The PDK used here is ASAP7 with modified .lib files: the timing, capacitance and power values were changed, while the .lef, .gds and wire RC files are unchanged. All results below are for the modified .lib, and differ from what the original PDK gives.

File: src/rtl/matrix_pkg.sv
// Shared LED-matrix definitions: geometry, framebuffer command opcodes and writer FSM states.
// Used by the framebuffer writer, the row-scan driver and the game logic.
package matrix_pkg;

  localparam int unsigned MATRIX_ROWS = 16;
  localparam int unsigned MATRIX_COLS = 16;

  typedef enum logic [2:0] {
    OP_NOP    = 3'd0,
    OP_SET    = 3'd1,
    OP_CLR    = 3'd2,
    OP_TOG    = 3'd3,
    OP_WROW   = 3'd4,
    OP_CLRALL = 3'd5,
    OP_SWAP   = 3'd6,
    OP_RSVD   = 3'd7
  } op_e;

  typedef enum logic [1:0] {
    ST_IDLE      = 2'd0,
    ST_CLEAR     = 2'd1,
    ST_SWAP_WAIT = 2'd2
  } state_e;

  // Opcodes that edit a single back-buffer row in one cycle.
  function automatic logic is_row_edit(input op_e op);
    return (op == OP_SET) || (op == OP_CLR) || (op == OP_TOG) || (op == OP_WROW);
  endfunction

endpackage

File: src/rtl/fb_row_editor.sv
// Combinational single-row update for the framebuffer writer: applies SET/CLR/TOGGLE at column x
// or replaces the whole row, and flags whether the row should be written back (range-checked).
module fb_row_editor
  import matrix_pkg::*;
#(
  parameter int unsigned ROWS = MATRIX_ROWS,
  parameter int unsigned COLS = MATRIX_COLS,
  parameter int unsigned X_W  = 4,
  parameter int unsigned Y_W  = 4
) (
  input  logic [COLS-1:0] row_in,
  input  logic [2:0]      op,
  input  logic [X_W-1:0]  x,
  input  logic [Y_W-1:0]  y,
  input  logic [COLS-1:0] data,
  output logic [COLS-1:0] row_out,
  output logic            row_we
);

  logic x_ok;
  logic y_ok;

  always_comb begin
    x_ok    = int'(x) < int'(COLS);
    y_ok    = int'(y) < int'(ROWS);
    row_out = row_in;
    row_we  = 1'b0;
    case (op_e'(op))
      OP_SET: begin
        if (x_ok && y_ok) begin
          row_out[x] = 1'b1;
          row_we     = 1'b1;
        end
      end
      OP_CLR: begin
        if (x_ok && y_ok) begin
          row_out[x] = 1'b0;
          row_we     = 1'b1;
        end
      end
      OP_TOG: begin
        if (x_ok && y_ok) begin
          row_out[x] = ~row_in[x];
          row_we     = 1'b1;
        end
      end
      // Whole-row write only needs a valid row.
      OP_WROW: begin
        if (y_ok) begin
          row_out = data;
          row_we  = 1'b1;
        end
      end
      default: ;
    endcase
  end

endmodule

File: src/rtl/framebuffer_writer.sv
// Double-buffered 16x16 LED framebuffer producer: commands edit the back buffer, SWAP copies it to
// the front buffer on the scan driver's frame_sync. Define FB_READBACK_EN for back-buffer readback.
module framebuffer_writer
  import matrix_pkg::*;
#(
  parameter int unsigned ROWS = MATRIX_ROWS,
  parameter int unsigned COLS = MATRIX_COLS,
  parameter int unsigned X_W  = 4,
  parameter int unsigned Y_W  = 4
) (
  input  logic                 system_clk,
  input  logic                 rst,
  input  logic                 cmd_valid,
  output logic                 cmd_ready,
  input  logic [2:0]           cmd_op,
  input  logic [X_W-1:0]       cmd_x,
  input  logic [Y_W-1:0]       cmd_y,
  input  logic [COLS-1:0]      cmd_data,
  input  logic                 frame_sync,
  output logic [ROWS*COLS-1:0] framebuffer,
  output logic                 busy,
  output logic                 swap_done
`ifdef FB_READBACK_EN
  ,
  input  logic [X_W-1:0]       rd_x,
  input  logic [Y_W-1:0]       rd_y,
  output logic                 rd_pixel
`endif
);

  state_e                       state_q, state_d;
  logic [ROWS-1:0][COLS-1:0]    back_q, back_d;
  logic [ROWS-1:0][COLS-1:0]    front_q, front_d;
  logic [Y_W-1:0]               clr_row_q, clr_row_d;
  logic                         cmd_ready_q;
  logic                         busy_q;
  logic                         swap_done_q, swap_done_d;

  logic                         accept;
  op_e                          op;
  logic [COLS-1:0]              edit_row;
  logic                         edit_we;

  assign accept = cmd_valid && cmd_ready_q;
  assign op     = op_e'(cmd_op);

  fb_row_editor #(
    .ROWS (ROWS),
    .COLS (COLS),
    .X_W  (X_W),
    .Y_W  (Y_W)
  ) u_row_editor (
    .row_in  (back_q[cmd_y]),
    .op      (cmd_op),
    .x       (cmd_x),
    .y       (cmd_y),
    .data    (cmd_data),
    .row_out (edit_row),
    .row_we  (edit_we)
  );

  always_comb begin
    state_d     = state_q;
    back_d      = back_q;
    front_d     = front_q;
    clr_row_d   = clr_row_q;
    swap_done_d = 1'b0;
    unique case (state_q)
      ST_IDLE: begin
        if (accept) begin
          if (is_row_edit(op) && edit_we) begin
            back_d[cmd_y] = edit_row;
          end
          if (op == OP_CLRALL) begin
            state_d   = ST_CLEAR;
            clr_row_d = '0;
          end else if (op == OP_SWAP) begin
            state_d = ST_SWAP_WAIT;
          end
        end
      end
      ST_CLEAR: begin
        back_d[clr_row_q] = '0;
        clr_row_d         = clr_row_q + 1'b1;
        if (clr_row_q == Y_W'(ROWS - 1)) begin
          state_d = ST_IDLE;
        end
      end
      // Only reachable one edge after the SWAP accept, so a coincident sync is never seen here.
      ST_SWAP_WAIT: begin
        if (frame_sync) begin
          front_d     = back_q;
          swap_done_d = 1'b1;
          state_d     = ST_IDLE;
        end
      end
      default: state_d = ST_IDLE;
    endcase
  end

  always_ff @(posedge system_clk) begin
    if (!rst) begin
      state_q     <= ST_IDLE;
      back_q      <= '0;
      front_q     <= '0;
      clr_row_q   <= '0;
      cmd_ready_q <= 1'b0;
      busy_q      <= 1'b0;
      swap_done_q <= 1'b0;
    end else begin
      state_q     <= state_d;
      back_q      <= back_d;
      front_q     <= front_d;
      clr_row_q   <= clr_row_d;
      cmd_ready_q <= (state_d == ST_IDLE);
      busy_q      <= (state_d != ST_IDLE);
      swap_done_q <= swap_done_d;
    end
  end

  assign cmd_ready   = cmd_ready_q;
  assign busy        = busy_q;
  assign swap_done   = swap_done_q;
  assign framebuffer = front_q;

`ifdef FB_READBACK_EN
  logic rd_pixel_q;

  // Reads back_q, so a same-cycle write to the pixel returns the pre-write value.
  always_ff @(posedge system_clk) begin
    if (!rst) begin
      rd_pixel_q <= 1'b0;
    end else if ((int'(rd_x) < int'(COLS)) && (int'(rd_y) < int'(ROWS))) begin
      rd_pixel_q <= back_q[rd_y][rd_x];
    end else begin
      rd_pixel_q <= 1'b0;
    end
  end

  assign rd_pixel = rd_pixel_q;
`endif

endmodule

File: config.mk
export PLATFORM = asap7
export DESIGN_NAME = framebuffer_writer
export DESIGN_NICKNAME = d
export VERILOG_FILES = /design/src/rtl/matrix_pkg.sv /design/src/rtl/fb_row_editor.sv /design/src/rtl/framebuffer_writer.sv
export SDC_FILE = /design/constraint.sdc
export NUM_CORES = 1
export LEC_CHECK = 0
export BC_NLDM_LIB_FILES = /design/modified/asap7sc7p5t_AO_RVT_FF_nldm_211120.lib /design/modified/asap7sc7p5t_INVBUF_RVT_FF_nldm_220122.lib /design/modified/asap7sc7p5t_OA_RVT_FF_nldm_211120.lib /design/modified/asap7sc7p5t_SIMPLE_RVT_FF_nldm_211120.lib /design/modified/asap7sc7p5t_SEQ_RVT_FF_nldm_220123.lib
export BUFFER_PORTS_ARGS = -buffer_cell BUFx4_ASAP7_75t_R
export CAP_MARGIN = 20
export CORE_MARGIN = 3
export CORE_UTILIZATION = 25
export CORNER = BC
export DETAILED_ROUTE_END_ITERATION = 8
export SETUP_SLACK_MARGIN = 15.0
export SYNTH_ARGS = -nofsm -noshare
export SYNTH_HDL_FRONTEND = slang
export SYNTH_SLANG_ARGS = --single-unit
File: constraint.sdc
# times in ps, capacitances in fF
create_clock -name system_clk -period 183 [get_ports system_clk]
set_input_delay 9.15 -clock system_clk [delete_from_list [all_inputs] [get_ports system_clk]]
set_output_delay 9.15 -clock system_clk [all_outputs]
set_load 0.5 [all_outputs]
File: asap7_excerpts/config.mk
# Some lines of asap7/config.mk
# A value set with ?= is a default, which the design's own settings replace.
export DONT_USE_CELLS          = *x1p*_ASAP7* *xp*_ASAP7*
export DONT_USE_CELLS          += SDF* ICG*
export IO_PLACER_H             ?= M4
export IO_PLACER_V             ?= M5
export PLACE_DENSITY ?= 0.60
export MIN_ROUTING_LAYER       ?= M2
export MIN_CLK_ROUTING_LAYER   ?= M4
export MAX_ROUTING_LAYER       ?= M7
File: asap7_excerpts/tech.lef
# Some lines of asap7/lef/asap7_tech_1x_201209.lef
LAYER M2
  TYPE ROUTING ;
  DIRECTION HORIZONTAL ;
  WIDTH 0.018 ;
  PITCH 0.045 0.036 ;
END M2
LAYER M3
  TYPE ROUTING ;
  DIRECTION VERTICAL ;
  PITCH 0.036 ;
  WIDTH 0.018 ;
END M3
LAYER M4
  TYPE ROUTING ;
  DIRECTION HORIZONTAL ;
  PITCH 0.048 ;
  WIDTH 0.024 ;
END M4
LAYER M5
  TYPE ROUTING ;
  DIRECTION VERTICAL ;
  PITCH 0.048 ;
  WIDTH 0.024 ;
END M5
LAYER M6
  TYPE ROUTING ;
  DIRECTION HORIZONTAL ;
  PITCH 0.064 ;
  WIDTH 0.032 ;
END M6
LAYER M7
  TYPE ROUTING ;
  DIRECTION VERTICAL ;
  PITCH 0.064 ;
  WIDTH 0.032 ;
  TYPE ROUTING ;
  DIRECTION VERTICAL ;
END M7
# Some lines of asap7/lef/asap7sc7p5t_28_R_1x_220121a.lef
SITE asap7sc7p5t
  CLASS CORE ;
  SIZE 0.054 BY 0.270 ;
END asap7sc7p5t
File: asap7_excerpts/setRC.tcl
# Some lines of asap7/setRC.tcl
# kohm/um and fF/um, for estimates until the routed wires are extracted.
set_layer_rc -layer M2 -resistance 4.62311E-02 -capacitance 1.84542E-01
set_layer_rc -layer M3 -resistance 3.63251E-02 -capacitance 1.53955E-01
set_layer_rc -layer M4 -resistance 2.03083E-02 -capacitance 1.89434E-01
set_layer_rc -layer M5 -resistance 1.93005E-02 -capacitance 1.71593E-01
set_layer_rc -layer M6 -resistance 1.18619E-02 -capacitance 1.76146E-01
set_layer_rc -layer M7 -resistance 1.25311E-02 -capacitance 1.47030E-01
set_wire_rc -signal -resistance 3.23151E-02 -capacitance 1.73323E-01
set_wire_rc -clock -resistance 5.13971E-02 -capacitance 1.44549E-01
File: asap7_excerpts/modified/cells.lib
/* Modified .lib (not the original ASAP7 values) */
/* Excerpt of the modified library that the flow read. Cells: for some kinds of gate, the type with
   the most total area after synthesis of the first run. Some cells of the worst setup path after
   layout of the first run are included. Delay tables are given for some arcs of that path, cut to
   the rows and columns near its slews and loads. Of an arc's conditions, only those that set its
   delay on the path are kept. The other tables are samples, cut to their first index points. Units
   and nominal conditions, the same in each file, are given once. Other cells, attributes and tables
   are omitted. */
/* /design/modified/asap7sc7p5t_AO_RVT_FF_nldm_211120.lib (modified) */
library (asap7sc7p5t_AO_RVT_FF_nldm_211120) {
  delay_model : table_lookup;
  capacitive_load_unit (1,ff);
  leakage_power_unit : "1pW";
  time_unit : "1ps";
  voltage_unit : "1V";
  input_threshold_pct_fall : 50;
  input_threshold_pct_rise : 50;
  nom_voltage : 0.77;
  output_threshold_pct_fall : 50;
  output_threshold_pct_rise : 50;
  slew_lower_threshold_pct_fall : 10;
  slew_lower_threshold_pct_rise : 10;
  slew_upper_threshold_pct_fall : 90;
  slew_upper_threshold_pct_rise : 90;
  lu_table_template (delay_template_7x7_x1) {
    variable_1 : input_net_transition;
    variable_2 : total_output_net_capacitance;
  }
  cell (AO32x1_ASAP7_75t_R) {
    area : 0.11664;
    leakage_power () {
      value : 95.6382;
    }
    pin (Y) {
      direction : output;
      function : "(A1 * A2 * A3) + (B1 * B2)";
    }
    pin (A1) {
      direction : input;
      capacitance : 0.50034;
      rise_capacitance : 0.49593;
      fall_capacitance : 0.50034;
    }
    pin (A2) {
      direction : input;
      capacitance : 0.422763;
      rise_capacitance : 0.422763;
      fall_capacitance : 0.419749;
    }
    pin (A3) {
      direction : input;
      capacitance : 0.465703;
      rise_capacitance : 0.465703;
      fall_capacitance : 0.462449;
    }
    pin (B1) {
      direction : input;
      capacitance : 0.437318;
      rise_capacitance : 0.436643;
      fall_capacitance : 0.437318;
    }
    pin (B2) {
      direction : input;
      capacitance : 0.39878;
      rise_capacitance : 0.39878;
      fall_capacitance : 0.394159;
    }
  }
  cell (AOI21x1_ASAP7_75t_R) {
    area : 0.11664;
    pin (Y) {
      direction : output;
      function : "(!A1 * !B) + (!A2 * !B)";
      timing () {
        related_pin : "B";
        timing_sense : negative_unate;
        timing_type : combinational;
        when : "(A1 * !A2)";
        cell_fall (delay_template_7x7_x1) {
          index_1 ("10, 20");
          index_2 ("1.44, 2.88, 5.76");
          values ( \
            "6.41642, 8.52434, 12.6166", \
            "8.13186, 10.7962, 15.074" \
          );
        }
      }
    }
    pin (A1) {
      direction : input;
      capacitance : 1.11581;
      rise_capacitance : 1.10095;
      fall_capacitance : 1.11581;
    }
    pin (A2) {
      direction : input;
      capacitance : 0.980793;
      rise_capacitance : 0.979956;
      fall_capacitance : 0.980793;
    }
    pin (B) {
      direction : input;
      capacitance : 1.11746;
      rise_capacitance : 1.11746;
      fall_capacitance : 1.11522;
    }
  }
}
/* /design/modified/asap7sc7p5t_INVBUF_RVT_FF_nldm_220122.lib (modified) */
library (asap7sc7p5t_INVBUF_RVT_FF_nldm_211120) {
  lu_table_template (delay_template_7x7_x1) {
    variable_1 : input_net_transition;
    variable_2 : total_output_net_capacitance;
  }
  cell (BUFx12f_ASAP7_75t_R) {
    area : 0.26244;
    pin (Y) {
      direction : output;
      function : "A";
      timing () {
        related_pin : "A";
        timing_sense : positive_unate;
        timing_type : combinational;
        cell_fall (delay_template_7x7_x1) {
          index_1 ("5, 10");
          index_2 ("11.52, 23.04");
          values ( \
            "7.27943, 8.79502", \
            "8.11356, 9.64064" \
          );
        }
      }
    }
    pin (A) {
      direction : input;
      capacitance : 2.60175;
      rise_capacitance : 2.60175;
      fall_capacitance : 2.59691;
    }
  }
  cell (BUFx2_ASAP7_75t_R) {
    area : 0.0729;
    leakage_power () {
      value : 190.483;
    }
    pin (Y) {
      direction : output;
      function : "A";
    }
    pin (A) {
      direction : input;
      capacitance : 0.577042;
      rise_capacitance : 0.577042;
      fall_capacitance : 0.576706;
    }
  }
  cell (INVx1_ASAP7_75t_R) {
    area : 0.04374;
    leakage_power () {
      value : 80.8882;
    }
    pin (Y) {
      direction : output;
      function : "!A";
      timing () {
        related_pin : "A";
        timing_sense : negative_unate;
        timing_type : combinational;
        cell_rise (delay_template_7x7_x1) {
          index_1 ("10, 20");
          index_2 ("1.44, 2.88, 5.76");
          values ( \
            "7.80744, 11.2035, 17.9671", \
            "10.2836, 14.3061, 21.0733" \
          );
        }
      }
    }
    pin (A) {
      direction : input;
      capacitance : 0.690553;
      rise_capacitance : 0.690515;
      fall_capacitance : 0.690553;
    }
  }
}
/* /design/modified/asap7sc7p5t_OA_RVT_FF_nldm_211120.lib (modified) */
library (asap7sc7p5t_OA_RVT_FF_nldm_211120) {
  lu_table_template (delay_template_7x7_x1) {
    variable_1 : input_net_transition;
    variable_2 : total_output_net_capacitance;
  }
  power_lut_template (power_template_7x7_x1) {
    variable_1 : input_transition_time;
    variable_2 : total_output_net_capacitance;
  }
  cell (OA211x2_ASAP7_75t_R) {
    area : 0.11664;
    leakage_power () {
      value : 194.47;
    }
    pin (Y) {
      direction : output;
      function : "(A1 * B * C) + (A2 * B * C)";
      internal_power () {
        related_pin : "C";
        when : "(!A1 * A2 * B)";
        rise_power (power_template_7x7_x1) {
          index_1 ("5, 10");
          index_2 ("1.44, 2.88, 5.76");
          values ( \
            "0.140285, 0.143953, 0.149597", \
            "0.138984, 0.142527, 0.148221" \
          );
        }
      }
    }
    pin (A1) {
      direction : input;
      capacitance : 0.541166;
      rise_capacitance : 0.536639;
      fall_capacitance : 0.541166;
    }
    pin (A2) {
      direction : input;
      capacitance : 0.570419;
      rise_capacitance : 0.570067;
      fall_capacitance : 0.570419;
    }
    pin (B) {
      direction : input;
      capacitance : 0.437017;
      rise_capacitance : 0.437017;
      fall_capacitance : 0.430291;
    }
    pin (C) {
      direction : input;
      capacitance : 0.447261;
      rise_capacitance : 0.447261;
      fall_capacitance : 0.439142;
    }
  }
  cell (OA21x2_ASAP7_75t_R) {
    area : 0.10206;
    pin (Y) {
      direction : output;
      function : "(A1 * B) + (A2 * B)";
      timing () {
        related_pin : "A1";
        timing_sense : positive_unate;
        timing_type : combinational;
        cell_fall (delay_template_7x7_x1) {
          index_1 ("5, 10");
          index_2 ("1.44, 2.88");
          values ( \
            "15.2899, 17.527", \
            "16.25, 18.4825" \
          );
        }
      }
    }
    pin (A1) {
      direction : input;
      capacitance : 0.618357;
      rise_capacitance : 0.61012;
      fall_capacitance : 0.618357;
    }
    pin (A2) {
      direction : input;
      capacitance : 0.64849;
      rise_capacitance : 0.64849;
      fall_capacitance : 0.648421;
    }
    pin (B) {
      direction : input;
      capacitance : 0.636321;
      rise_capacitance : 0.636321;
      fall_capacitance : 0.629252;
    }
  }
}
/* /design/modified/asap7sc7p5t_SIMPLE_RVT_FF_nldm_211120.lib (modified) */
library (asap7sc7p5t_SIMPLE_RVT_FF_nldm_250407) {
  lu_table_template (delay_template_7x7) {
    variable_1 : input_net_transition;
    variable_2 : total_output_net_capacitance;
  }
  power_lut_template (power_template_7x7) {
    variable_1 : input_transition_time;
    variable_2 : total_output_net_capacitance;
  }
  cell (AND3x1_ASAP7_75t_R) {
    area : 0.08748;
    cell_leakage_power : 94.789;
    leakage_power () {
      value : 94.789;
    }
    pin (Y) {
      direction : output;
      function : "(A * B * C)";
      timing () {
        related_pin : "A";
        timing_sense : positive_unate;
        timing_type : combinational;
        cell_rise (delay_template_7x7) {
          index_1 ("5, 10");
          index_2 ("0.72, 1.44");
          values ( \
            "12.5068, 14.5395", \
            "13.5039, 15.5253" \
          );
        }
      }
    }
    pin (A) {
      direction : input;
      capacitance : 0.672922;
      rise_capacitance : 0.671995;
      fall_capacitance : 0.672922;
    }
    pin (B) {
      direction : input;
      capacitance : 0.63082;
      rise_capacitance : 0.63082;
      fall_capacitance : 0.619314;
    }
    pin (C) {
      direction : input;
      capacitance : 0.66478;
      rise_capacitance : 0.66478;
      fall_capacitance : 0.652482;
    }
  }
  cell (NAND2x1_ASAP7_75t_R) {
    area : 0.08748;
    cell_leakage_power : 165.032;
    leakage_power () {
      value : 165.032;
    }
    pin (Y) {
      direction : output;
      function : "(!A) + (!B)";
      timing () {
        related_pin : "A";
        timing_sense : negative_unate;
        timing_type : combinational;
        cell_rise (delay_template_7x7) {
          index_1 ("5, 10");
          index_2 ("0.72, 1.44, 2.88");
          values ( \
            "3.95502, 4.97617, 6.96114", \
            "4.79093, 5.81818, 7.81667" \
          );
        }
      }
      internal_power () {
        related_pin : "B";
        rise_power (power_template_7x7) {
          index_1 ("5, 10, 20");
          index_2 ("0.72, 1.44");
          values ( \
            "0.207194, 0.22653", \
            "0.188973, 0.205749", \
            "0.182531, 0.192567" \
          );
        }
      }
    }
    pin (A) {
      direction : input;
      capacitance : 1.23004;
      rise_capacitance : 1.23004;
      fall_capacitance : 1.19165;
    }
    pin (B) {
      direction : input;
      capacitance : 1.23183;
      rise_capacitance : 1.22999;
      fall_capacitance : 1.23183;
    }
  }
  cell (NOR2x1_ASAP7_75t_R) {
    area : 0.08748;
    cell_leakage_power : 52.7538;
    leakage_power () {
      value : 52.7538;
    }
    pin (Y) {
      direction : output;
      function : "(!A * !B)";
      timing () {
        related_pin : "A";
        timing_sense : negative_unate;
        timing_type : combinational;
        cell_rise (delay_template_7x7) {
          index_1 ("5, 10, 20");
          index_2 ("0.72, 1.44");
          values ( \
            "3.36357, 4.30004", \
            "3.96774, 4.9341", \
            "4.74611, 5.89828" \
          );
        }
      }
    }
    pin (A) {
      direction : input;
      capacitance : 0.838869;
      rise_capacitance : 0.810618;
      fall_capacitance : 0.838869;
    }
    pin (B) {
      direction : input;
      capacitance : 0.850226;
      rise_capacitance : 0.850226;
      fall_capacitance : 0.848717;
    }
  }
  cell (OR3x1_ASAP7_75t_R) {
    area : 0.08748;
    cell_leakage_power : 111.394;
    leakage_power () {
      value : 111.394;
    }
    pin (Y) {
      direction : output;
      function : "(A) + (B) + (C)";
    }
    pin (A) {
      direction : input;
      capacitance : 0.705991;
      rise_capacitance : 0.705991;
      fall_capacitance : 0.704664;
    }
    pin (B) {
      direction : input;
      capacitance : 0.662242;
      rise_capacitance : 0.649577;
      fall_capacitance : 0.662242;
    }
    pin (C) {
      direction : input;
      capacitance : 0.697969;
      rise_capacitance : 0.683816;
      fall_capacitance : 0.697969;
    }
  }
  cell (OR4x1_ASAP7_75t_R) {
    area : 0.10206;
    pin (Y) {
      direction : output;
      function : "(A) + (B) + (C) + (D)";
      timing () {
        related_pin : "B";
        timing_sense : positive_unate;
        timing_type : combinational;
        cell_fall (delay_template_7x7) {
          index_1 ("5, 10");
          index_2 ("1.44, 2.88, 5.76");
          values ( \
            "17.5696, 20.6728, 25.8973", \
            "18.1905, 21.2931, 26.5203" \
          );
        }
      }
    }
    pin (A) {
      direction : input;
      capacitance : 0.709484;
      rise_capacitance : 0.709484;
      fall_capacitance : 0.70781;
    }
    pin (B) {
      direction : input;
      capacitance : 0.662737;
      rise_capacitance : 0.650316;
      fall_capacitance : 0.662737;
    }
    pin (C) {
      direction : input;
      capacitance : 0.661321;
      rise_capacitance : 0.647639;
      fall_capacitance : 0.661321;
    }
    pin (D) {
      direction : input;
      capacitance : 0.680878;
      rise_capacitance : 0.666004;
      fall_capacitance : 0.680878;
    }
  }
  cell (XNOR2x2_ASAP7_75t_R) {
    area : 0.16038;
    cell_leakage_power : 231.548;
    leakage_power () {
      value : 231.548;
    }
    pin (Y) {
      direction : output;
      function : "(A * B) + (!A * !B)";
      timing () {
        related_pin : "A";
        timing_sense : non_unate;
        timing_type : combinational;
        cell_rise (delay_template_7x7) {
          index_1 ("5, 10, 20");
          index_2 ("1.44, 2.88, 5.76");
          values ( \
            "16.1735, 17.9421, 21.1173", \
            "17.0747, 18.8475, 22.0196", \
            "18.6521, 20.4226, 23.6028" \
          );
        }
      }
    }
    pin (A) {
      direction : input;
      capacitance : 1.11471;
      rise_capacitance : 1.1081;
      fall_capacitance : 1.11471;
    }
    pin (B) {
      direction : input;
      capacitance : 1.04477;
      rise_capacitance : 1.04477;
      fall_capacitance : 0.945764;
    }
  }
}
/* /design/modified/asap7sc7p5t_SEQ_RVT_FF_nldm_220123.lib (modified) */
library (asap7sc7p5t_SEQ_RVT_FF_nldm_220123) {
  lu_table_template (delay_template_7x7) {
    variable_1 : input_net_transition;
    variable_2 : total_output_net_capacitance;
  }
  power_lut_template (passive_power_template_7x1) {
    variable_1 : input_transition_time;
  }
  cell (DFFHQNx1_ASAP7_75t_R) {
    area : 0.2916;
    leakage_power () {
      value : 369.21;
    }
    pin (QN) {
      direction : output;
      function : "IQN";
      timing () {
        related_pin : "CLK";
        timing_sense : non_unate;
        timing_type : rising_edge;
        cell_fall (delay_template_7x7) {
          index_1 ("5, 10");
          index_2 ("1.44, 2.88, 5.76");
          values ( \
            "28.2733, 32.8367, 39.8361", \
            "29.4805, 34.0451, 41.0437" \
          );
        }
      }
    }
    pin (CLK) {
      direction : input;
      capacitance : 0.53767;
      rise_capacitance : 0.532972;
      fall_capacitance : 0.53767;
      internal_power () {
        when : "(!D * !QN)";
        fall_power (passive_power_template_7x1) {
          index_1 ("5, 10");
          values ( \
            "0.598549, 0.593718" \
          );
        }
      }
    }
    pin (D) {
      direction : input;
      capacitance : 0.639991;
      rise_capacitance : 0.639991;
      fall_capacitance : 0.637834;
    }
    ff (IQN,IQNN) {
      clocked_on : "CLK";
      next_state : "!D";
    }
  }
}
Results with the modified .lib:
* Cells and area after synthesis of the first run, for the excerpt's cell types
** Instances and area
- DFFHQNx1 :: count 521, area of all instances 151.924 um2
- OA211x2 :: count 504, area of all instances 58.787 um2
- OA21x2 :: count 389, area of all instances 39.701 um2
- NAND2x1 :: count 412, area of all instances 36.042 um2
- AO32x1 :: count 276, area of all instances 32.193 um2
- INVx1 :: count 539, area of all instances 23.576 um2
- BUFx2 :: count 304, area of all instances 22.162 um2
- AND3x1 :: count 139, area of all instances 12.160 um2
- NOR2x1 :: count 40, area of all instances 3.499 um2
- AOI21x1 :: count 24, area of all instances 2.799 um2
- OR3x1 :: count 32, area of all instances 2.799 um2
- BUFx12f :: count 10, area of all instances 2.624 um2
- XNOR2x2 :: count 2, area of all instances 0.321 um2
- OR4x1 :: count 2, area of all instances 0.204 um2
- types not in the excerpt (17) :: count 214, area of all instances 24.261 um2
- total :: count 3408, area of all instances 413.051 um2

* Slew, load and delay along the final worst setup path of the first run
With extracted wires. A load is pins plus wire; the timer also models wire resistance, so a delay can differ from the table's value at that load.
** Start of the path
- Path type :: flip-flop to flip-flop
- Clock arrival at the launching flip-flop :: 43.0 ps
** Arc by arc
- DFFHQNx1 :: arc CLK to QN, edge in and out rise to fall, input wire delay 0.0 ps, input transition 8.1 ps, load capacitance 1.65 fF, cell delay 29.6 ps
- INVx1 :: arc A to Y, edge in and out fall to rise, input wire delay 0.1 ps, input transition 14.7 ps, load capacitance 2.48 fF, cell delay 11.4 ps
- OA211x2 :: arc A1 to Y, edge in and out rise to rise, input wire delay 0.6 ps, input transition 16.7 ps, load capacitance 1.96 fF, cell delay 21.1 ps
- AOI21x1 :: arc B to Y, edge in and out rise to fall, input wire delay 0.4 ps, input transition 10.8 ps, load capacitance 2.09 fF, cell delay 7.4 ps
- AO33x2 :: arc A1 to Y, edge in and out fall to fall, input wire delay 0.4 ps, input transition 12.5 ps, load capacitance 1.81 fF, cell delay 23.9 ps
- OA31x2 :: arc A3 to Y, edge in and out fall to fall, input wire delay 0.3 ps, input transition 9.7 ps, load capacitance 0.93 fF, cell delay 15.2 ps
- OR4x1 :: arc B to Y, edge in and out fall to fall, input wire delay 0.1 ps, input transition 7.4 ps, load capacitance 2.20 fF, cell delay 19.4 ps
- BUFx6f :: arc A to Y, edge in and out fall to fall, input wire delay 0.1 ps, input transition 11.8 ps, load capacitance 13.99 fF, cell delay 8.0 ps
- BUFx3 :: arc A to Y, edge in and out fall to fall, input wire delay 2.3 ps, input transition 11.6 ps, load capacitance 2.66 fF, cell delay 8.0 ps
- BUFx12f :: arc A to Y, edge in and out fall to fall, input wire delay 0.2 ps, input transition 4.3 ps, load capacitance 13.54 fF, cell delay 5.9 ps
- OA211x2 :: arc A1 to Y, edge in and out fall to fall, input wire delay 7.1 ps, input transition 22.8 ps, load capacitance 0.72 fF, cell delay 22.2 ps
- OA21x2 :: arc A1 to Y, edge in and out fall to fall, input wire delay 0.1 ps, input transition 8.4 ps, load capacitance 0.70 fF, cell delay 14.8 ps
** End of the path
- Arrival :: 241.6 ps
- Data required time :: 218.4 ps
- Slack :: -23.3 ps

Results with the modified .lib:
==> results of run 1 <==
synth_stat cells:
library cell and number:
AND4x1_ASAP7_75t_R 28, BUFx3_ASAP7_75t_R 24, AND5x1_ASAP7_75t_R 9, OA21x2_ASAP7_75t_R 389, AO32x1_ASAP7_75t_R 276, INVx2_ASAP7_75t_R 1, AO21x1_ASAP7_75t_R 36, AOI22x1_ASAP7_75t_R 1
AND2x2_ASAP7_75t_R 39, BUFx2_ASAP7_75t_R 304, OR5x1_ASAP7_75t_R 1, AOI21x1_ASAP7_75t_R 24, AO221x1_ASAP7_75t_R 20, XNOR2x2_ASAP7_75t_R 2, AND3x1_ASAP7_75t_R 139, OA211x2_ASAP7_75t_R 504
BUFx4f_ASAP7_75t_R 2, OR2x2_ASAP7_75t_R 1, AND2x4_ASAP7_75t_R 2, AOI211x1_ASAP7_75t_R 9, NOR2x1_ASAP7_75t_R 40, INVx1_ASAP7_75t_R 539, OR3x1_ASAP7_75t_R 32, DFFHQNx1_ASAP7_75t_R 521
AO33x2_ASAP7_75t_R 4, NAND2x1_ASAP7_75t_R 412, OA33x2_ASAP7_75t_R 16, OA31x2_ASAP7_75t_R 4, BUFx12f_ASAP7_75t_R 10, BUFx6f_ASAP7_75t_R 17, OR4x1_ASAP7_75t_R 2
tightest hold or removal path, stage by stage:
cell and delay [ps]:
BUFx2_ASAP7_75t_R 5, BUFx4_ASAP7_75t_R 12, OA211x2_ASAP7_75t_R 19
metal layers:
metal / part of all wire / GRT usage / up-vias
M7: 0.00089 / 0.000711 / -
M5: 0.043 / 0.0212 / 18
M1: - / - / 13100
M2: 0.34 / 0.192 / 20300
M6: 0.0035 / 0.00270 / 4
M3: 0.45 / 0.167 / 3632
M4: 0.16 / 0.0417 / 484
cell type report:
type	instances	area (um^2)
fill	7473	1140
multi-input combinational	1990	208
sequential	521	152
timing repair buffer	850	87.1
inverter	540	23.8
clock buffer	43	11.2
tap	373	10.9
clock inverter	12	1.28
per-stage QoR:
stage / cell area, um^2 / TNS (ps) / util
after floorplan: 413 / 0 / -
after global placement: 473 / -4470 / 0.290
after detailed placement: 473 / -4418 / 0.290
after CTS: 490 / -1507 / 0.300
after global routing: 494 / -3070 / 0.303
final: 494 / -3258 / 0.303
path summary, 6_finish.rpt:
| check | startpoint | endpoint | slack, ps | cells past startpoint |
|---|---|---|---|---|
| worst min-delay path | rst | framebuffer[52] | 7 | 3 |
| worst max-delay path | back_q[1] | back_q[165] | -23 | 11 |
| worst max register to register | back_q[1] | back_q[165] | -23 | 11 |
| worst min register to register | back_q[142] | framebuffer[142] | 43 | 3 |
registers in the layout (all words and copies together) (netlist names):
register and count:
clr_row_q 4, back_q 256, framebuffer 256, busy 1, cmd_ready 1, state_q 2
swap_done 1
power breakdown:
part | leakage [nW] | total, W | switching, W | internal, W
combinational | 537 | 0.00148 | 0.000970 | 0.000505
sequential | 211 | 0.00361 | 0.0000188 | 0.00359
clock | 26.2 | 0.00293 | 0.00171 | 0.00122
cell families (layout without fill, tap and decap cells):
kind of cell           Yosys count  in the layout  share of synthesized area
buffers and inverters          897           1445                      0.129
XOR/XNOR                         2              2                   0.000777
flip-flops                     521            521                      0.368
AND/OR/NAND/NOR                705            705                      0.151
AO/OA/AOI/OAI                 1283           1283                      0.351
timing repair:
action	in CTS	in global routing
hold buffers	6	0
gates cloned	6	6
pin swaps	56	66
setup buffers	20	25
endpoints found under the setup margin	256	256
gates resized for setup	41	36
hold endpoints to repair	5	0
==> impl_table.tex, run 1 <==
\begin{tabular}{lr}
\hline
Metric & Value \\
\hline
\multicolumn{2}{l}{\textbf{Outcome}} \\
\quad Run status & finished, violations left \\
\quad Violated checks & setup timing \\
\multicolumn{2}{l}{\textbf{Power}} \\
\quad Max rail drop VDD & 9800 uV \\
\quad Total Power & 0.00802 W \\
\quad Lkg Pwr & 773 nW \\
\quad Power Dens Cells & 16200 mW/mm\^{}2 \\
\multicolumn{2}{l}{\textbf{Setup path}} \\
\quad Largest stage delay on the critical path & 30 ps \\
\quad Delay-heaviest family, CP & compound AO/OA/AOI/OAI gates \\
\quad Crit start category & flop \\
\quad CP Data Arrival Time & 242 ps \\
\quad CP dominant cell by count & OA211x2\_ASAP7\_75t\_R \\
\quad Crit-path slowest cell & DFFHQNx1\_ASAP7\_75t\_R \\
\quad Worst EP required & 218 ps \\
\quad Sequence of cells on the critical path & INVx1 -> OA211x2 -> AOI21x1 -> AO33x2 -> OA31x2 -> OR4x1 -> BUFx6f -> BUFx3 -> BUFx12f -> OA211x2 -> OA21x2 \\
\quad Crit Path Max Fanout & 15 \\
\quad Sum of buffers and inverters on the critical path & 4 \\
\quad Nature of the critical path endpoint & flop \\
\quad Class of the most critical setup path & flop to flop \\
\multicolumn{2}{l}{\textbf{Global routing}} \\
\quad Global-route wire length before repair & 22300 um \\
\quad Maximum number of pins on one net before global-route repair & 66 \\
\quad Via count of the first global-routing pass & 30400 \\
\quad Total grt overflow & 0 \\
\quad Aggregate global-route resource usage & 0.0868 \\
\multicolumn{2}{l}{\textbf{Cells and area}} \\
\quad Most frequent standard cell in the layout excluding fill and tap cells & INVx1\_ASAP7\_75t\_R \\
\quad Final cell count without fillers & 4329 \\
\quad Nets & 3964 \\
\quad Diode count & 0 \\
\quad Share of layout cells above drive strength 1 & 0.476 \\
\quad Area Growth Syn to Fin & 19.7\% \\
\quad Leading cell types in the layout, fill and taps excluded & INVx1\_ASAP7\_75t\_R, DFFHQNx1\_ASAP7\_75t\_R, OA211x2\_ASAP7\_75t\_R \\
\multicolumn{2}{l}{\textbf{Placed design}} \\
\quad Post-Place Worst Slack & -25.3 ps \\
\quad HPWL after detailed placement & 12500 um \\
\quad GPL Wtd Cong & 0.636 \\
\quad Number of buffers added on ports & 289 \\
\quad Placed Cells incl. Taps & 4211 \\
\multicolumn{2}{l}{\textbf{Timing}} \\
\quad Highest clock rate & 4850 MHz \\
\quad Relative slew margins & 0.601 \\
\quad Worst Hold Slack & 7.01 ps \\
\quad Unrepaired setup endpoints after global routing & true \\
\quad Clock Skew & 9.58 ps \\
\quad Final worst-path cycle share & 1.13 \\
\quad Slew @ Worst Pin & 128 ps \\
\quad Total setup violations reported at the end of the flow & 256 \\
\quad Worst Slack Setup Final & -23.3 ps \\
\quad Post-route minimum period & 206 ps \\
\quad Total count of max-transition violations in the final report & 0 \\
\quad Fin. Hold Viols & 0 \\
\multicolumn{2}{l}{\textbf{Floorplanning}} \\
\quad Floorplan die area & 0.00218 mm\^{}2 \\
\quad Chip width & 46.6 um \\
\quad \# rows & 149 \\
\quad Initial Util & 0.253 \\
\quad Die height & 46.6 um \\
\quad Ports & 290 \\
\quad Core Region & 0.00163 mm\^{}2 \\
\multicolumn{2}{l}{\textbf{Clock network}} \\
\quad Number of H-tree levels & 1 \\
\quad Bufs on Longest Clock Path & 3 \\
\quad Cell at the root of the clock tree & BUFx8\_ASAP7\_75t\_R \\
\quad CTS tree & built \\
\quad Clock insertion delay at the later pin of the skew report & 46 ps \\
\quad Clock edge transition at the registers on the reported setup and hold paths & 8 ps \\
\quad Total CTS buffers & 30 \\
\quad Number of clock sinks & 521 \\
\multicolumn{2}{l}{\textbf{Synth}} \\
\quad Synth area leaders & DFFHQNx1\_ASAP7\_75t\_R, OA211x2\_ASAP7\_75t\_R, OA21x2\_ASAP7\_75t\_R \\
\quad Register area share after synthesis & 0.368 \\
\quad Mapped Avg Cell Area & 0.121 um\^{}2 \\
\quad Syn. warnings & 1 \\
\quad Total standard cell area after synthesis & 413 um\^{}2 \\
\quad Dominant cell type by area after synthesis & DFFHQNx1\_ASAP7\_75t\_R \\
\quad Top cell type's share of synthesized area & 0.368 \\
\quad Net count of the mapped netlist & 3439 \\
\quad Synthesized instance count & 3408 \\
\quad \#FFs+latches synth & 521 \\
\quad Count of unique library cells instantiated by Yosys & 31 \\
\multicolumn{2}{l}{\textbf{Worst hold path}} \\
\quad Classification of the worst-slack hold path & input pin to flop \\
\multicolumn{2}{l}{\textbf{Routing}} \\
\quad DR iter-0 viols & 1095 \\
\quad Final ANT Viol Nets & 0 \\
\quad Sum of M4 wire segment lengths after detailed routing & 2720 um \\
\quad Routed WL per cell & 3.90 um \\
\quad Total number of vias & 37600 \\
\quad First-pass iteration count of the detailed router & 4 \\
\quad Total length of routed M3 wires & 7580 um \\
\quad Via count normalized by instance count & 8.68 \\
\quad Drt drc & 0 \\
\quad Overall routed net length & 16900 um \\
\quad DRT M2 WL & 5770 um \\
\multicolumn{2}{l}{\textbf{Run}} \\
\quad Reported max-cap violation count & 0 \\
\hline
\end{tabular}
(Power assumes the default switching activity.)
==> inputs of run 2 (changes only) <==
--- a/config.mk
+++ b/config.mk
@@ -8,7 +8,6 @@
 export BC_NLDM_LIB_FILES = /design/modified/asap7sc7p5t_AO_RVT_FF_nldm_211120.lib /design/modified/asap7sc7p5t_INVBUF_RVT_FF_nldm_220122.lib /design/modified/asap7sc7p5t_OA_RVT_FF_nldm_211120.lib /design/modified/asap7sc7p5t_SIMPLE_RVT_FF_nldm_211120.lib /design/modified/asap7sc7p5t_SEQ_RVT_FF_nldm_220123.lib
 export BUFFER_PORTS_ARGS = -buffer_cell BUFx4_ASAP7_75t_R
 export CAP_MARGIN = 20
-export CORE_MARGIN = 3
 export CORE_UTILIZATION = 25
 export CORNER = BC
 export DETAILED_ROUTE_END_ITERATION = 8
Results with the modified .lib:
==> run 2 against run 1 <==
Net effect: the run still ends with setup timing unresolved; cell count down 0.23%; critical path depth grew 1; clock skew fell by 0.14 ps; global-route usage up 1.4 points; final area barely moved; combinational power about the same; hold slack got worse by 0.21 ps; first-iteration DRC count is 25% higher; fmax up 1.3%; wire length shrank 4.4%; power rose by 0.81%; utilization is 0.18 points lower; critical path type unchanged.
==> impl_table.tex, run 2 (synthesis results as in run 1) <==
\begin{tabular}{lr}
\hline
Metric & Value \\
\hline
\multicolumn{2}{l}{\textbf{Routing}} \\
\quad Total length of routed M3 wires & 7180 um \\
\quad DRT M2 WL & 5680 um \\
\quad Final ANT Viol Nets & 0 \\
\quad Overall routed net length & 16100 um \\
\quad First-pass iteration count of the detailed router & 5 \\
\quad Routed WL per cell & 3.74 um \\
\quad DR iter-0 viols & 1370 \\
\quad Via count normalized by instance count & 8.62 \\
\quad Sum of M4 wire segment lengths after detailed routing & 2540 um \\
\quad Total number of vias & 37200 \\
\quad Drt drc & 0 \\
\multicolumn{2}{l}{\textbf{Cells and area}} \\
\quad Diode count & 0 \\
\quad Nets & 3950 \\
\quad Final-layout fill cell count & 7499 \\
\quad Area Growth Syn to Fin & 19.7\% \\
\quad Leading cell types in the layout, fill and taps excluded & INVx1\_ASAP7\_75t\_R, DFFHQNx1\_ASAP7\_75t\_R, OA211x2\_ASAP7\_75t\_R \\
\quad Post-route cell area & 495 um\^{}2 \\
\quad Share of layout cells above drive strength 1 & 0.473 \\
\quad Most frequent standard cell in the layout excluding fill and tap cells & INVx1\_ASAP7\_75t\_R \\
\multicolumn{2}{l}{\textbf{Setup path}} \\
\quad Reg2reg path depth & 12 \\
\quad CP Data Arrival Time & 241 ps \\
\quad Class of the most critical setup path & flop to flop \\
\quad Crit start category & flop \\
\quad Crit Path Max Fanout & 5 \\
\quad Worst EP required & 220 ps \\
\quad Nature of the critical path endpoint & flop \\
\multicolumn{2}{l}{\textbf{Timing}} \\
\quad Slew @ Worst Pin & 132 ps \\
\quad Fin. Hold Viols & 0 \\
\quad Clock Skew & 9.43 ps \\
\quad Highest clock rate & 4910 MHz \\
\quad Total setup violations reported at the end of the flow & 256 \\
\quad Worst Slack Setup Final & -20.6 ps \\
\quad Post-route minimum period & 204 ps \\
\quad Total count of max-transition violations in the final report & 0 \\
\quad Relative slew margins & 0.588 \\
\quad Unrepaired setup endpoints after global routing & true \\
\quad Final worst-path cycle share & 1.11 \\
\quad Worst Hold Slack & 6.80 ps \\
\multicolumn{2}{l}{\textbf{Power}} \\
\quad Total Power & 0.00808 W \\
\quad Relative contribution of sequential cells to total power & 0.446 \\
\quad Internal Dissipation & 0.00535 W \\
\quad Lkg Pwr & 775 nW \\
\quad Clk pwr share & 0.368 \\
\quad Net switching share of the total power & 0.337 \\
\quad Power Dens Cells & 16300 mW/mm\^{}2 \\
\quad Max rail drop VDD & 9610 uV \\
\quad Net switching power & 0.00273 W \\
\quad Relative contribution of combinational cells to total power & 0.186 \\
\multicolumn{2}{l}{\textbf{Clock network}} \\
\quad Number of clock sinks & 521 \\
\quad Bufs on Longest Clock Path & 3 \\
\quad Clock edge transition at the registers on the reported setup and hold paths & 10 ps \\
\quad Total CTS buffers & 30 \\
\quad Number of H-tree levels & 1 \\
\quad Clock insertion delay at the later pin of the skew report & 45 ps \\
\quad Cell at the root of the clock tree & BUFx8\_ASAP7\_75t\_R \\
\quad CTS tree & built \\
\multicolumn{2}{l}{\textbf{Global routing}} \\
\quad Aggregate global-route resource usage & 0.101 \\
\quad Maximum number of pins on one net before global-route repair & 60 \\
\quad Total grt overflow & 0 \\
\quad Via count of the first global-routing pass & 30600 \\
\quad Global-route wire length before repair & 21700 um \\
\multicolumn{2}{l}{\textbf{Floorplanning}} \\
\quad Initial Util & 0.251 \\
\quad Chip width & 42.6 um \\
\quad Ports & 290 \\
\quad \# rows & 150 \\
\quad Floorplan die area & 0.00182 mm\^{}2 \\
\quad Core Region & 0.00164 mm\^{}2 \\
\quad Die height & 42.6 um \\
\multicolumn{2}{l}{\textbf{Placed design}} \\
\quad Post-Place Worst Slack & -25.4 ps \\
\quad GPL Wtd Cong & 0.647 \\
\quad HPWL after detailed placement & 11800 um \\
\quad Area after DPL & 471 um\^{}2 \\
\quad Number of buffers added on ports & 289 \\
\multicolumn{2}{l}{\textbf{Outcome}} \\
\quad Run status & finished, violations left \\
\quad Violated checks & setup timing \\
\multicolumn{2}{l}{\textbf{Worst hold path}} \\
\quad Classification of the worst-slack hold path & input pin to flop \\
\quad Worst Hold Depth & 4 \\
\multicolumn{2}{l}{\textbf{Run}} \\
\quad Reported max-cap violation count & 0 \\
\hline
\end{tabular}
-- run 2: path summary, 6_finish.rpt --
path / startpoint / end / slack (ps)
worst max-delay path: back_q[39] / back_q[133] / -21
worst min-delay path: cmd_op[0] / state_q[0] / 7
worst max register to register: back_q[39] / back_q[133] / -21
worst min register to register: back_q[238] / framebuffer[238] / 41
-- run 2: layout make-up --
class	instances	area, um^2	share of cell area
Sequential cell	521	152	0.307
Tap cell	376	11.0	0.0222
Clock inverter	13	1.62	0.00327
Inverter	540	23.7	0.0479
Timing Repair Buffer	836	86.9	0.176
Clock buffer	43	11.3	0.0228
Multi-Input combinational cell	1990	208	0.421
-- run 2: through the flow --
step / cells / setup TNS [ps] / utilization
after global routing: 4319 / -3427 / 0.301
after CTS: 4286 / -2575 / 0.298
after floorplan: 3408 / 0 / -
after detailed placement: 4190 / -4990 / 0.286
final: 4319 / -3219 / 0.301
after global placement: 4190 / -6196 / 0.286
-- run 2: timing repair --
action | CTS | global route
setup buffers | 25 | 28
cloned | 9 | 5
endpoints found under the setup margin | 256 | 256
endpoints found under the hold margin | 8 | 0
gates resized for setup | 56 | 54
hold buffers | 6 | 0
pin swaps | 117 | 125
-- run 2: layer usage --
metal,track usage,share of wire,vias up
M4,0.0435,0.16,444
M2,0.236,0.35,20100
M6,0,0.00081,0
M1,-,-,13100
M5,0.0276,0.045,14
M7,0,0,-
M3,0.190,0.44,3598
-- run 2: power by group through the flow --
stage	registers [W]	logic (W)	clock network [W]
4_1_cts	0.00362	0.00138	0.00299
3_3_place_gp	0.00370	0.00127	0
2_1_floorplan	0.00369	0.000844	0
5_1_grt	0.00360	0.00152	0.00310
6_report	0.00361	0.00150	0.00297
3_5_place_dp	0.00369	0.00127	0
-- run 2: critical path, cell delays in order, from the launching register on --
cell,delay [ps]
DFFHQNx1_ASAP7_75t_R,29
INVx1_ASAP7_75t_R,8
OA211x2_ASAP7_75t_R,22
OA33x2_ASAP7_75t_R,25
NAND2x1_ASAP7_75t_R,5
AO32x1_ASAP7_75t_R,16
OR4x2_ASAP7_75t_R,24
BUFx3_ASAP7_75t_R,8
BUFx6f_ASAP7_75t_R,7
BUFx6f_ASAP7_75t_R,6
BUFx6f_ASAP7_75t_R,6
OA211x2_ASAP7_75t_R,19
OA21x2_ASAP7_75t_R,15
==> inputs of run 3 (changes only) <==
--- a/config.mk
+++ b/config.mk
@@ -11,7 +11,7 @@
 export CORE_UTILIZATION = 25
 export CORNER = BC
 export DETAILED_ROUTE_END_ITERATION = 8
-export SETUP_SLACK_MARGIN = 15.0
+export SETUP_SLACK_MARGIN = 2.0
 export SYNTH_ARGS = -nofsm -noshare
 export SYNTH_HDL_FRONTEND = slang
 export SYNTH_SLANG_ARGS = --single-unit
Results with the modified .lib:
==> run 3 against run 2 <==
Net effect: largest power group unchanged; register-to-register slack barely moved; sequential cell count did not move; critical endpoint is now back_q[49]; final area barely moved; non-clock buffer count rose by 17; the run still ends with setup timing unresolved; sequential share of layout area barely moved; global-route usage fell by 0.097 points; hold slack improved by 0.71 ps; utilization barely moved; sequential power barely moved; count of clock-buffer cells in the layout fell by 3.
==> impl_table.tex, run 3 (synthesis results as in run 1) <==
\begin{tabular}{lr}
\hline
Metric & Value \\
\hline
\multicolumn{2}{l}{\textbf{Setup path}} \\
\quad Class of the most critical setup path & flop to flop \\
\quad Reg2reg path depth & 11 \\
\quad Crit start category & flop \\
\quad Crit Path Max Fanout & 7 \\
\quad Flop2flop setup slack & -21 ps \\
\quad Worst reg2reg path startpoint & back\_q[97] \\
\quad Crit-path slowest cell & AO33x2\_ASAP7\_75t\_R \\
\quad CP Data Arrival Time & 238 ps \\
\quad Largest stage delay on the critical path & 28 ps \\
\quad Critical Path End & back\_q[49] \\
\quad Sequence of cells on the critical path & INVx1 -> OA211x2 -> AOI21x1 -> AO33x2 -> OA31x2 -> OR4x1 -> BUFx6f -> BUFx6f -> BUFx12f -> OA211x2 -> OA21x2 \\
\quad Capturing point of the worst reg2reg path & back\_q[49] \\
\quad Worst EP required & 217 ps \\
\quad Critical path origin & back\_q[97] \\
\quad Nature of the critical path endpoint & flop \\
\multicolumn{2}{l}{\textbf{Floorplanning}} \\
\quad Ports & 290 \\
\quad Chip width & 42.6 um \\
\quad Die height & 42.6 um \\
\quad Core Region & 0.00164 mm\^{}2 \\
\quad Floorplan die area & 0.00182 mm\^{}2 \\
\quad \# rows & 150 \\
\quad Initial Util & 0.251 \\
\multicolumn{2}{l}{\textbf{Power}} \\
\quad Power Dens Cells & 16200 mW/mm\^{}2 \\
\quad Relative contribution of combinational cells to total power & 0.183 \\
\quad Total Power & 0.00803 W \\
\quad Internal Dissipation & 0.00530 W \\
\quad Max rail drop VDD & 14100 uV \\
\quad Relative contribution of sequential cells to total power & 0.449 \\
\quad Clk pwr share & 0.368 \\
\quad Net switching share of the total power & 0.340 \\
\quad Lkg Pwr & 774 nW \\
\quad Net switching power & 0.00273 W \\
\multicolumn{2}{l}{\textbf{Routing}} \\
\quad Drt drc & 0 \\
\quad First-pass iteration count of the detailed router & 5 \\
\quad Overall routed net length & 16000 um \\
\quad Sum of M4 wire segment lengths after detailed routing & 2370 um \\
\quad DR iter-0 viols & 1312 \\
\quad Total number of vias & 37100 \\
\quad Total length of routed M3 wires & 7140 um \\
\quad Routed WL per cell & 3.69 um \\
\quad DRT M2 WL & 5780 um \\
\quad Final ANT Viol Nets & 0 \\
\quad Via count normalized by instance count & 8.56 \\
\multicolumn{2}{l}{\textbf{Clock network}} \\
\quad Total CTS buffers & 30 \\
\quad Clock edge transition at the registers on the reported setup and hold paths & 15 ps \\
\quad CTS tree & built \\
\quad Bufs on Longest Clock Path & 3 \\
\quad Cell at the root of the clock tree & BUFx8\_ASAP7\_75t\_R \\
\quad Number of H-tree levels & 1 \\
\quad Clock insertion delay at the later pin of the skew report & 46 ps \\
\quad Number of clock sinks & 521 \\
\multicolumn{2}{l}{\textbf{Global routing}} \\
\quad Aggregate global-route resource usage & 0.100 \\
\quad Total grt overflow & 0 \\
\quad Via count of the first global-routing pass & 30400 \\
\quad Global-route wire length before repair & 21600 um \\
\quad Maximum number of pins on one net before global-route repair & 86 \\
\multicolumn{2}{l}{\textbf{Run}} \\
\quad Reported max-cap violation count & 0 \\
\multicolumn{2}{l}{\textbf{Placed design}} \\
\quad GPL Wtd Cong & 0.635 \\
\quad Number of buffers added on ports & 289 \\
\quad HPWL after detailed placement & 11700 um \\
\quad Placed Cells incl. Taps & 4219 \\
\multicolumn{2}{l}{\textbf{Timing}} \\
\quad Total count of max-transition violations in the final report & 0 \\
\quad Worst Hold Slack & 7.51 ps \\
\quad Worst Slack Setup Final & -21.3 ps \\
\quad Highest clock rate & 4890 MHz \\
\quad Final worst-path cycle share & 1.12 \\
\quad Relative slew margins & 0.468 \\
\quad Post-route minimum period & 204 ps \\
\quad Clock Skew & 9.72 ps \\
\quad Sum of negative setup slack & -3267 ps \\
\quad Slew @ Worst Pin & 170 ps \\
\quad Total setup violations reported at the end of the flow & 256 \\
\quad Fin. Hold Viols & 0 \\
\quad Unrepaired setup endpoints after global routing & true \\
\multicolumn{2}{l}{\textbf{Outcome}} \\
\quad Violated checks & setup timing \\
\quad Run status & finished, violations left \\
\multicolumn{2}{l}{\textbf{Cells and area}} \\
\quad Share of layout cells above drive strength 1 & 0.473 \\
\quad Nets & 3967 \\
\quad Diode count & 0 \\
\quad Final cell count without fillers & 4336 \\
\quad Most frequent standard cell in the layout excluding fill and tap cells & INVx1\_ASAP7\_75t\_R \\
\quad Leading cell types in the layout, fill and taps excluded & INVx1\_ASAP7\_75t\_R, DFFHQNx1\_ASAP7\_75t\_R, OA211x2\_ASAP7\_75t\_R \\
\quad Area Growth Syn to Fin & 19.7\% \\
\multicolumn{2}{l}{\textbf{Worst hold path}} \\
\quad Classification of the worst-slack hold path & input pin to flop \\
\hline
\end{tabular}
[run 3: changes by cell type in the layout (fill, tap and decap cells not counted), sizes merged]
cell and delta:
INV +3, BUF +14
[run 3: power groups by stage]
| stage | Clock, W | Sequential (W) | Combinational [W] |
|---|---|---|---|
| floorplan | 0 | 0.00369 | 0.000835 |
| global placement | 0 | 0.00370 | 0.00128 |
| detailed placement | 0 | 0.00370 | 0.00128 |
| CTS | 0.00297 | 0.00362 | 0.00138 |
| global route | 0.00309 | 0.00360 | 0.00149 |
| finish | 0.00295 | 0.00361 | 0.00147 |
[run 3: repair_timing]
| action | CTS | global route |
|---|---|---|
| endpoints found under the setup margin | 254 | 256 |
| endpoints found under the hold margin | 37 | 0 |
| hold buffers | 11 | 0 |
| gates resized for setup | 49 | 33 |
| cloned | 13 | 3 |
| pin swaps | 48 | 24 |
| setup buffers | 20 | 17 |
[run 3: critical path, delay by kind of cell, from the launching register on]
kind	cells	cell delay, ps
buf+inv	4	31
flops	1	28
compound gates	6	104
simple gates	1	21
[run 3: layout make-up]
cell class	instances	area (um^2)
multi-input combinational	1990	208
tap	376	11.0
clock inverter	16	1.92
clock buffer	40	10.8
fill	7652	1150
sequential	521	152
inverter	540	23.6
timing repair buffer	853	87.2
[run 3: how the worst min path moves through the flow]
stage / startpoint / end / slack [ps] / cells after the start
after global placement: rst / back_q[127] / 29 / 2
after global routing: frame_sync / busy / 5 / 6
after detailed placement: rst / back_q[111] / 30 / 2
final: frame_sync / busy / 8 / 6
after CTS: frame_sync / state_q[1] / 0.8 / 6
after floorplan: rst / state_q[0] / 28 / 3
[run 3: per-layer routing]
metal	vias to the layer above	track usage	share of wire
M3	3416	0.189	0.45
M4	414	0.0407	0.15
M6	5	0.000680	0.0016
M7	-	0.000944	0.0011
M1	13100	-	-
M2	20200	0.235	0.36
M5	19	0.0250	0.041
[run 3: through the flow]
step	worst slack (ps)	util	instance area (um^2)
after global routing	-21.1	0.301	494
after floorplan	9.51	-	413
after CTS	-14.4	0.299	492
after global placement	-25.7	0.288	473
after detailed placement	-25.6	0.288	473
final	-21.3	0.301	494
